**config.mk**
```make
export PLATFORM = asap7
export DESIGN_NAME = fifo_burst_writer
export DESIGN_NICKNAME = d
export VERILOG_FILES = /design/src/rtl/fifo_burst_writer_pkg.sv /design/src/rtl/fifo_burst_writer_pattern_gen.sv /design/src/rtl/fifo_burst_writer.sv
export SDC_FILE = /design/constraint.sdc
export NUM_CORES = 1
export LEC_CHECK = 0
export BUFFER_PORTS_ARGS = -buffer_cell BUFx2_ASAP7_75t_R
export CAP_MARGIN = 0
export CORE_MARGIN = 1
export CORE_UTILIZATION = 50
export CORNER = BC
export CTS_CLUSTER_DIAMETER = 8
export CTS_CLUSTER_SIZE = 8
export DETAILED_ROUTE_END_ITERATION = 7
export PLACE_DENSITY = 0.74
export SLEW_MARGIN = 20
export SYNTH_ARGS = -nofsm -noshare
export SYNTH_HDL_FRONTEND = slang
export SYNTH_HIERARCHICAL = 1
export SYNTH_MINIMUM_KEEP_SIZE = 0
export SYNTH_SLANG_ARGS = --single-unit
```
**constraint.sdc**
```tcl
# times in ps, capacitances in fF
create_clock -name wclk -period 230 [get_ports wclk]
set_input_delay 46 -clock wclk [delete_from_list [all_inputs] [get_ports wclk]]
set_output_delay 46 -clock wclk [all_outputs]
set_load 0.5 [all_outputs]
```
**src/rtl/fifo_burst_writer_pkg.sv**
```systemverilog
// Shared definitions for the FIFO write-side traffic source and its read-side checker.
package fifo_burst_writer_pkg;

  localparam int unsigned DATASIZE     = 8;
  localparam int unsigned ADDRSIZE     = 10;
  localparam int unsigned WRITE_PERIOD = 2;
  localparam int unsigned BURST_LENGTH = 1024;
  localparam int unsigned WR_CNT_W     = $clog2(BURST_LENGTH + 1);

  // Feedback taps (bits 7,5,4,3) for x^8+x^6+x^5+x^4+1
  localparam logic [7:0] LFSR_TAPS = 8'hB8;

  typedef enum logic [1:0] {IDLE, WRITE, DONE} wr_state_t;

endpackage

```
**src/rtl/fifo_burst_writer_pattern_gen.sv**
```systemverilog
// Next data word for the burst pattern; shared with the read-side checker to predict data.
module fifo_pattern_gen
  import fifo_burst_writer_pkg::*;
(
  input  logic [DATASIZE-1:0] cur,
  input  logic                mode,
  output logic [DATASIZE-1:0] nxt
);

  always_comb begin
    if (mode) begin
      nxt = {cur[DATASIZE-2:0], ^(cur & DATASIZE'(LFSR_TAPS))};
    end else begin
      nxt = cur + DATASIZE'(1);
    end
  end

endmodule

```
**src/rtl/fifo_burst_writer.sv**
```systemverilog
// Burst write traffic source: paced, stall-aware writes of a predictable pattern into the FIFO.
module fifo_burst_writer #(
  parameter int unsigned WRITE_PERIOD = fifo_burst_writer_pkg::WRITE_PERIOD,
  parameter int unsigned BURST_LENGTH = fifo_burst_writer_pkg::BURST_LENGTH,
  parameter int unsigned CNT_W        = $clog2(BURST_LENGTH + 1)
) (
  input  logic                                    wclk,
  input  logic                                    wrst_n,
  input  logic                                    start,
  input  logic                                    abort,
  input  logic                                    pattern_sel,
  input  logic [fifo_burst_writer_pkg::DATASIZE-1:0] seed,
  input  logic                                    wfull,
  output logic                                    winc,
  output logic [fifo_burst_writer_pkg::DATASIZE-1:0] wdata,
  output logic                                    busy,
  output logic                                    done,
  output logic [CNT_W-1:0]                        words_written,
  output logic [15:0]                             stall_cycles
);

  import fifo_burst_writer_pkg::*;

  localparam int unsigned GAP_W = (WRITE_PERIOD > 1) ? $clog2(WRITE_PERIOD) : 1;
  localparam logic [GAP_W-1:0] GAP_RELOAD = GAP_W'(WRITE_PERIOD - 1);
  localparam logic [CNT_W-1:0] BURST_LAST = CNT_W'(BURST_LENGTH - 1);

  wr_state_t           state_q, state_d;
  logic [DATASIZE-1:0] wdata_q, wdata_d;
  logic                mode_q, mode_d;
  logic [CNT_W-1:0]    words_q, words_d;
  logic [15:0]         stall_q, stall_d;
  logic [GAP_W-1:0]    gap_q, gap_d;
  logic [DATASIZE-1:0] nxt_word;

  fifo_pattern_gen u_pattern_gen (
    .cur  (wdata_q),
    .mode (mode_q),
    .nxt  (nxt_word)
  );

  // Combinational so a falling wfull issues the write in the same cycle
  assign winc = (state_q == WRITE) && (gap_q == '0) && !wfull && !abort;

  always_comb begin
    state_d = state_q;
    wdata_d = wdata_q;
    mode_d  = mode_q;
    words_d = words_q;
    stall_d = stall_q;
    gap_d   = (gap_q != '0) ? gap_q - GAP_W'(1) : gap_q;
    case (state_q)
      IDLE, DONE: begin
        if (start && !abort) begin
          state_d = WRITE;
          wdata_d = (pattern_sel && (seed == '0)) ? DATASIZE'(1) : seed;
          mode_d  = pattern_sel;
          words_d = '0;
          stall_d = '0;
          gap_d   = '0;
        end else if (abort) begin
          state_d = IDLE;
        end
      end
      WRITE: begin
        if (abort) begin
          state_d = IDLE;
        end else if (winc) begin
          words_d = words_q + CNT_W'(1);
          wdata_d = nxt_word;
          gap_d   = GAP_RELOAD;
          if (words_q == BURST_LAST) begin
            state_d = DONE;
          end
        end else if ((gap_q == '0) && wfull && (stall_q != '1)) begin
          stall_d = stall_q + 16'd1;
        end
      end
      default: state_d = IDLE;
    endcase
  end

  always_ff @(posedge wclk or negedge wrst_n) begin
    if (!wrst_n) begin
      state_q <= IDLE;
      wdata_q <= '0;
      mode_q  <= 1'b0;
      words_q <= '0;
      stall_q <= '0;
      gap_q   <= '0;
    end else begin
      state_q <= state_d;
      wdata_q <= wdata_d;
      mode_q  <= mode_d;
      words_q <= words_d;
      stall_q <= stall_d;
      gap_q   <= gap_d;
    end
  end

  assign wdata         = wdata_q;
  assign busy          = (state_q == WRITE);
  assign done          = (state_q == DONE);
  assign words_written = words_q;
  assign stall_cycles  = stall_q;

endmodule

```
==> flow_metrics.tcl, run 1 <==
set metrics [dict create \
    slew_headroom_pct 59.0 \
    tightest_slew_ps 131 \
    first_global_vias 2891 \
    arrival_ps 251 \
    grt_pass1_wl_mm 1.31 \
    drive_gt1_share_pct 34.0 \
    row_count 31 \
    portBuffers 51 \
    wire_per_inst_um 1.81 \
    core-area_um2 71.9 \
    cts_root_buf "BUFx2" \
    regToRegSetupSlack_ps 7 \
    drc 0 \
    fin_skew_ps 5.71 \
    htreeDepth 2 \
    swShare_pct 39.9 \
    grt_max_degree 40 \
    fmax_ghz 4.49 \
    dp_hpwl_um 607 \
    r2r_end "stall_cycles[0]" \
    yosysSeqAreaShare_pct 39.6 \
    drt_wl_total_um 814 \
    synthCells 285 \
    ys_ff_latch 39 \
    power.switching_mw 0.283 \
    overflow 0 \
    yosys_warnings 33 \
    first_iter_violations 62 \
    clkPwrFrac_pct 19.7 \
    min_path_type "input port to asynchronous set/reset pin" \
    dr.pass1.iters 3 \
    fin_crit_ps 223 \
    vias_per_cell 6.92 \
    start_util_pct 51.9 \
    reg2regPathDepth 5 \
    finalSetupViolCount 0 \
    max-cap-violations 0 \
    area.growth.synth_to_final_pct 22.9 \
    die_x_um 10.6 \
    synth.distinct_cells 34 \
    antennaDiodeCount 0 \
    cp-end-kind "flop" \
    place_ws_ps 13.1 \
    nFillCells 417 \
    cts_tree "built" \
    fin_setup_tns_ps 0 \
    worst_setup_path_start_kind "flop" \
    p_leak_nw 23.2 \
    die_area_um2 113 \
    clkTransAtPathRegs_ps 32 \
    final_nets 401 \
    power_frac_comb_pct 45.1 \
    synth_area_per_cell_um2 0.131 \
    gp_congestion 0.569 \
    mostFrequentLayoutCell "BUFx2" \
    ioPinCount 52 \
    rsz0062_at_grt "no" \
    r2r-start "stall_cycles[10]" \
    insertion_delay_ps 43 \
    postCtsHoldBufs 0 \
    status "finished clean" \
    p_int_mw 0.427 \
    ir_worst_vdd_mv 3.49 \
    cp_max_fo 6 \
    grt_use_total_pct 8.89 \
    finalWorstSetupSlack_ps 7.25 \
    critPathKind "flop to flop" \
    cts_sinks 39 \
    slew_violations 0 \
    dr_total_vias 3113 \
    cts_made_buffers 5 \
    hold_violations 0 \
    final_cell_mix "BUFx2, INVx1, DFFASRHQNx1, TIEHIx1, AO21x1" \
    antenna_left 0 \
    cts_max_path_buffers 2 \
    powerDensity_mw_per_mm2 15500 \
    die_h_um 10.6 \
    finalCritPeriodShare_pct 96.8 \
    pwr-share-seq_pct 35.2 \
    synth_area_um2 37.3 \
    cp_data_required_time_ps 258 \
]
[critical path, cell delays in order, from the launching register on]
cell	delay, ps
DFFASRHQNx1	54
OR5x1	44
OR4x2	44
OA221x2	39
AND2x2	19
AOI21x1	8
[stage by stage]
stage               cell area [um^2]  util, %  instances  hold slack [ps]  total power, mW
floorplan                       39.0        -        323             29.1            0.481
global placement                44.9     62.5        439             45.8            0.569
detailed placement              44.9     62.5        439             45.9            0.572
CTS                             45.8     63.7        449             23.9            0.709
global route                    45.9     63.8        450             22.9            0.734
finish                          45.9     63.8        450             22.8            0.710
[kinds of logic (layout without fill, tap and decap cells)]
kind of cell           after synthesis  after routing  share of synthesized area (%)
AND/OR/NAND/NOR                    105            105                           27.0
AO/OA/AOI/OAI                       72             72                           22.2
buffers and inverters               61            126                           8.01
flip-flops                          39             39                           39.6
XOR/XNOR                             7              7                           3.01
other                                1             39                          0.117
[flip-flops by register name, summed over array words and instances, names as in the netlist]
| name | count |
|---|---|
| state_q | 2 |
| gap_q | 1 |
| wdata | 8 |
| words_written | 11 |
| mode_q | 1 |
| stall_cycles | 16 |
[routing by layer]
| layer | part of all wire, % | wire length (um) | track usage [%] |
|---|---|---|---|
| M7 | 0 | 0 | 0 |
| M4 | 10 | 81 | 2.85 |
| M2 | 36 | 290 | 19.3 |
| M6 | 0 | 0 | 0 |
| M5 | 2.8 | 23 | 2.36 |
| M3 | 51 | 419 | 18.7 |
[power by group through the flow]
| stage | Combinational (mW) | Clock [mW] | Sequential [mW] |
|---|---|---|---|
| floorplan | 0.219 | 0 | 0.263 |
| global placement | 0.314 | 0 | 0.255 |
| detailed placement | 0.316 | 0 | 0.256 |
| CTS | 0.319 | 0.141 | 0.250 |
| global route | 0.334 | 0.148 | 0.252 |
| finish | 0.320 | 0.140 | 0.250 |
[Yosys cell counts (all sizes together)]
library cell	count	area, um^2
TIEHI	1	0.0437
AOI21	5	0.583
XNOR2	5	0.802
AO32	2	0.233
INV	51	2.23
OR5	6	0.700
AND4	7	0.729
NOR2	10	0.875
OA221	1	0.233
AND5	4	0.642
OA21	17	1.74
AO211	1	0.233
OR3	14	1.22
BUF	10	0.758
DFFASRHQN	39	14.8
XOR2	2	0.321
AOI211	4	0.700
NAND2	15	1.37
OA211	3	0.350
AO21	21	1.84
OR4	9	0.962
OR2	4	0.379
OAI22	1	0.146
AND2	16	1.46
OAI21	8	0.933
AO221	9	1.31
AND3	20	1.75
[worst max path at each step]
stage / from / end / cells after the start
2_1_floorplan: stall_cycles[0] / stall_cycles[10] / 5
3_3_place_gp: stall_cycles[10] / stall_cycles[10] / 5
3_5_place_dp: stall_cycles[10] / stall_cycles[10] / 5
4_1_cts: state_q[0] / busy / 4
5_1_grt: state_q[0] / busy / 4
6_report: stall_cycles[10] / stall_cycles[0] / 5
[layout make-up]
cell class                      count  area, um^2  share of cell area [%]
Multi-Input combinational cell    184        19.6                    42.7
Sequential cell                    39        14.8                    32.2
Timing Repair Buffer               67        5.12                    11.2
Inverter                           51        2.25                    4.90
Tap cell                           62        1.81                    3.94
Tie cell                           39        1.71                    3.72
Clock buffer                        5       0.365                   0.795
Clock inverter                      3       0.277                   0.604
[what timing repair did]
item | in CTS | in global routing
setup buffers | 2 | 1
endpoints found under the setup margin | 2 | 1
gates resized for setup | 2 | 0
gates cloned | 0 | 0
endpoints found under the hold margin | 0 | 0
pin swaps | 1 | 0
(Power assumes the default switching activity.)
==> run 2, diff against run 1 <==
BUFFER_PORTS_ARGS = -buffer_cell BUFx3_ASAP7_75t_R   (was -buffer_cell BUFx2_ASAP7_75t_R)
==> run 2 against run 1 <==
  * Combinational power increased by 5%
  * Worst setup slack got worse by 0.86 ps
  * Non-clock buffer count stayed put
  * Design area grew 2.0%
  * Critical path depth down 1
  * Via count down 1.4%
  * Critical path type is now flop to output port
  * Critical endpoint is now winc
  * Largest power group unchanged
==> flow_metrics.tcl, run 2 (synthesis gave the netlist of run 1 again) <==
set metrics [dict create \
    first_iter_violations 115 \
    wl_m4_um 85 \
    grt_use_total_pct 8.99 \
    p_leak_nw 24.8 \
    area.growth.synth_to_final_pct 25.4 \
    m2_length_um 287 \
    worstPathBufferInverterCount 3 \
    final_cell_mix "BUFx3, INVx1, DFFASRHQNx1, TIEHIx1, AO21x1" \
    overflow 0 \
    slew_violations 0 \
    critPathKind "flop to output port" \
    ir_worst_vdd_mv 3.89 \
    arrival_ps 178 \
    dp_hpwl_um 598 \
    grt_pass1_wl_mm 1.33 \
    dr_total_vias 3070 \
    max-cap-violations 0 \
    whs_ps 14.2 \
    cp_max_fo 7 \
    die_area_um2 113 \
    place_ws_ps 12.8 \
    finish.utilization_pct 65.1 \
    fin_crit_ps 224 \
    cp-end-kind "output port" \
    core-area_um2 71.9 \
    portBuffers 51 \
    ioPinCount 52 \
    crit_slowest_cell "DFFASRHQNx1" \
    drc 0 \
    status "finished clean" \
    finalCritPeriodShare_pct 97.2 \
    postLayoutCellArea_um2 46.8 \
    cp_top_family "flip-flops" \
    mostFrequentLayoutCell "BUFx3" \
    postCtsHoldBufs 0 \
    fin_skew_ps 3.93 \
    finalWorstSetupSlack_ps 6.39 \
    cts_max_path_buffers 2 \
    htreeDepth 2 \
    rsz0062_at_grt "no" \
    dr_wl_m3_um 399 \
    cts_tree "built" \
    cp_cell_sequence "INVx1, OR5x2, INVx2, BUFx3" \
    die_x_um 10.6 \
    dr.pass1.iters 4 \
    grt_max_degree 40 \
    hold_violations 0 \
    gp_congestion 0.566 \
    min_path_type "input port to flop" \
    vias_per_cell 6.82 \
    dpl_cell_area_um2 45.6 \
    final_nets 401 \
    finalSetupViolCount 0 \
    antennaDiodeCount 0 \
    largest_register_ffs 16 \
    cts_made_buffers 5 \
    fmax_ghz 4.47 \
    drt_wl_total_um 798 \
    antenna_left 0 \
    row_count 31 \
    drive_gt1_share_pct 34.5 \
    wire_per_inst_um 1.77 \
    cp_data_required_time_ps 184 \
    powerDensity_mw_per_mm2 15800 \
    slew_headroom_pct 72.3 \
    tightest_slew_ps 88.8 \
    insertion_delay_ps 39 \
    worst_setup_path_start_kind "flop" \
    start_util_pct 51.9 \
    slowest_delay_ps 52 \
    cts_sinks 39 \
    cts_root_buf "BUFx2" \
    first_global_vias 2916 \
    fin_setup_tns_ps 0 \
    die_h_um 10.6 \
    clkTransAtPathRegs_ps 27 \
]
==> run 2: timing repair <==
action / in CTS / in global routing
endpoints found under the hold margin: 0 / 0
pin swaps: 0 / 1
setup endpoints to repair: 2 / 2
resized for setup: 3 / 1
setup buffers: 1 / 2
==> run 2: area by class of cell <==
cell class	count	area, um^2
fill	431	25.1
multi-input combinational	184	19.6
sequential	39	14.8
timing repair buffer	67	5.86
inverter	51	2.26
tap	62	1.81
tie	39	1.71
clock buffer	8	0.787
==> run 2: power by group <==
group | internal, mW | switching (mW) | total, mW
registers | 0.224 | 0.0250 | 0.249
clock network | 0.0739 | 0.0832 | 0.157
logic | 0.178 | 0.157 | 0.335
==> run 2: final timing paths <==
check / end / slack [ps] / cells past startpoint / start
max: winc / 6 / 4 / gap_q
min: state_q[1] / 14 / 2 / abort
max reg2reg: stall_cycles[0] / 9 / 5 / stall_cycles[10]
min reg2reg: words_written[10] / 48 / 1 / words_written[10]
max in group asynchronous: wdata[0] / 193 / 1 / wrst_n
min in group asynchronous: stall_cycles[11] / 15 / 1 / wrst_n
==> run 2: layer usage <==
layer	up-vias	share of wire, %	GRT usage, %
M1	1158	-	-
M2	1669	36	20.7
M3	211	50	18.0
M4	32	11	2.38
M5	0	3.3	2.74
M6	0	0	0
M7	-	0	0
==> run 2: worst reg2reg max path: stages, from the launching register on <==
cell	delay [ps]
DFFASRHQNx1	54
OR5x1	44
OR4x2	44
OA221x2	40
AND2x2	19
AOI21x1	8
==> run 2: stage by stage <==
stage / instances / power, mW
floorplan: 323 / 0.481
global placement: 439 / 0.586
detailed placement: 439 / 0.588
CTS: 448 / 0.744
global route: 450 / 0.770
finish: 450 / 0.741
==> run 3, diff against run 2 <==
GPL_ROUTABILITY_DRIVEN = 0   (was default)
PLACE_DENSITY = 0.77   (was 0.74)
clock period = 190 ps   (was 230 ps; I/O delays follow)
==> run 3 against run 2 <==
  * The flow now finishes with violations (setup timing)
  * Critical path depth grew 1
  * Combinational power grew 44%
  * Clock skew increased by 0.20 ps
  * Clock power is 30% higher
  * Sequential power is 19% higher
  * Flip-flop and latch count stayed put
  * Sequential share of layout area shrank 3.5 points
  * Largest cell class unchanged
  * Highest routed layer unchanged
==> flow_metrics.tcl, run 3 (synthesis gave the netlist of run 1 again) <==
set metrics [dict create \
    whs_ps 3.84 \
    critPathKind "flop to flop" \
    ioPinCount 52 \
    wire_per_inst_um 1.71 \
    cts_tree "built" \
    first_iter_violations 109 \
    die_h_um 10.6 \
    dp_hpwl_um 654 \
    stdcell_count 503 \
    cp_max_fo 5 \
    slew_violations 0 \
    cp-end-kind "flop" \
    ir_worst_vdd_mv 4.74 \
    core-area_um2 71.9 \
    finish.utilization_pct 73.1 \
    cp_cell_sequence "OR4x2, OR4x2, OA221x2, NAND2x1, OA21x2" \
    slowest_delay_ps 47 \
    power.switching_mw 0.347 \
    violations "setup timing" \
    critPathMostFrequentCell "OR4x2" \
    cts_sinks 39 \
    dr.pass1.iters 4 \
    grt_use_total_pct 9.46 \
    mostFrequentLayoutCell "BUFx3" \
    area.growth.synth_to_final_pct 40.8 \
    final_nets 454 \
    pwr-share-seq_pct 30.2 \
    antenna_left 0 \
    finalSetupViolCount 12 \
    start_util_pct 51.9 \
    tightest_slew_ps 97.9 \
    clkTransAtPathRegs_ps 27 \
    final_cell_mix "BUFx3, INVx1, DFFASRHQNx1, TIEHIx1, AO21x1" \
    fin_setup_tns_ps -53.2 \
    insertion_delay_ps 40 \
    placed_cells 478 \
    finalWorstSetupSlack_ps -10.0 \
    cp_data_required_time_ps 217 \
    drive_gt1_share_pct 44.2 \
    antennaDiodeCount 0 \
    finalCritPeriodShare_pct 105 \
    dr_total_vias 3238 \
    drc 0 \
    row_count 31 \
    crit_slowest_cell "DFFASRHQNx1" \
    first_global_vias 3066 \
    min_path_type "input port to asynchronous set/reset pin" \
    status "finished with violations" \
    grt_pass1_wl_mm 1.39 \
    fin_crit_ps 200 \
    rsz0062_at_grt "yes" \
    arrival_ps 227 \
    powerDensity_mw_per_mm2 18700 \
    largest_register_ffs 16 \
    overflow 0 \
    die_area_um2 113 \
    p_leak_nw 32.2 \
    cts_root_buf "BUFx2" \
    worst_setup_path_start_kind "flop" \
    grt_max_degree 40 \
    slew_headroom_pct 69.4 \
    postCtsHoldBufs 0 \
    portBuffers 51 \
    hold_violations 0 \
    fin_skew_ps 4.13 \
    power_frac_comb_pct 49.0 \
    clkPwrFrac_pct 20.8 \
    p_int_mw 0.636 \
    cts_max_path_buffers 2 \
    htreeDepth 2 \
    fmax_ghz 5.00 \
    swShare_pct 35.3 \
    cts_made_buffers 5 \
    vias_per_cell 6.44 \
    drt_wl_total_um 858 \
    die_x_um 10.6 \
    max-cap-violations 0 \
]
run 3: timing repair:
item / CTS / global route
setup endpoints to repair: 14 / 22
hold endpoints to repair: 0 / 0
resized for setup: 11 / 9
setup buffers: 12 / 6
pin swaps: 9 / 11
run 3: worst paths after layout:
kind                                    from                end  slack, ps  cells after the start
setup / recovery             stall_cycles[0]   stall_cycles[10]        -10                      5
min in group wclk                      abort         state_q[1]         16                      3
hold reg to reg            words_written[10]  words_written[10]         46                      1
max in group asynchronous             wrst_n         state_q[1]        160                      1
hold / removal                        wrst_n    stall_cycles[9]          4                      1
setup reg to reg             stall_cycles[0]   stall_cycles[10]        -10                      5
run 3: metal layers:
layer  GRT usage, %  wire length (um)  vias to the layer above
M4             3.17               106                       34
M2             20.1               278                     1725
M3             20.6               454                      215
M1                -                 -                     1264
M5             1.84                19                        0
M6                0                 0                        0
M7                0                 0                        -
run 3: cell type report:
cell class | count | area, um^2
flip-flops and latches | 39 | 14.8
multi-input cells | 184 | 20.2
repair buffers | 120 | 10.9
tie cells | 39 | 1.71
fillers | 394 | 19.3
well taps | 62 | 1.81
inverters | 51 | 2.32
clock inverters | 1 | 0.0729
clock buffers | 7 | 0.773
run 3: worst max-delay path: cells and delay by family, from the launching register on:
family	cells	cell delay, ps
AO/OA/AOI/OAI	2	54
AND/OR/NAND/NOR	3	85
flip-flops	1	47
run 3: per-stage QoR:
step | setup slack [ps] | area (um^2) | total power [mW]
6_report | -10.0 | 52.6 | 0.982
5_1_grt | -13.4 | 52.6 | 1.02
4_1_cts | -22.5 | 51.9 | 0.969
3_5_place_dp | -8.86 | 49.2 | 0.756
3_3_place_gp | -7.29 | 49.2 | 0.751
2_1_floorplan | -23.8 | 39.0 | 0.584
run 3: power groups by stage:
stage | Sequential, mW | Combinational [mW] | Clock (mW)
after detailed placement | 0.304 | 0.451 | 0
after floorplan | 0.318 | 0.266 | 0
after global routing | 0.300 | 0.502 | 0.215
after global placement | 0.304 | 0.448 | 0
after CTS | 0.297 | 0.466 | 0.206
final | 0.297 | 0.481 | 0.204
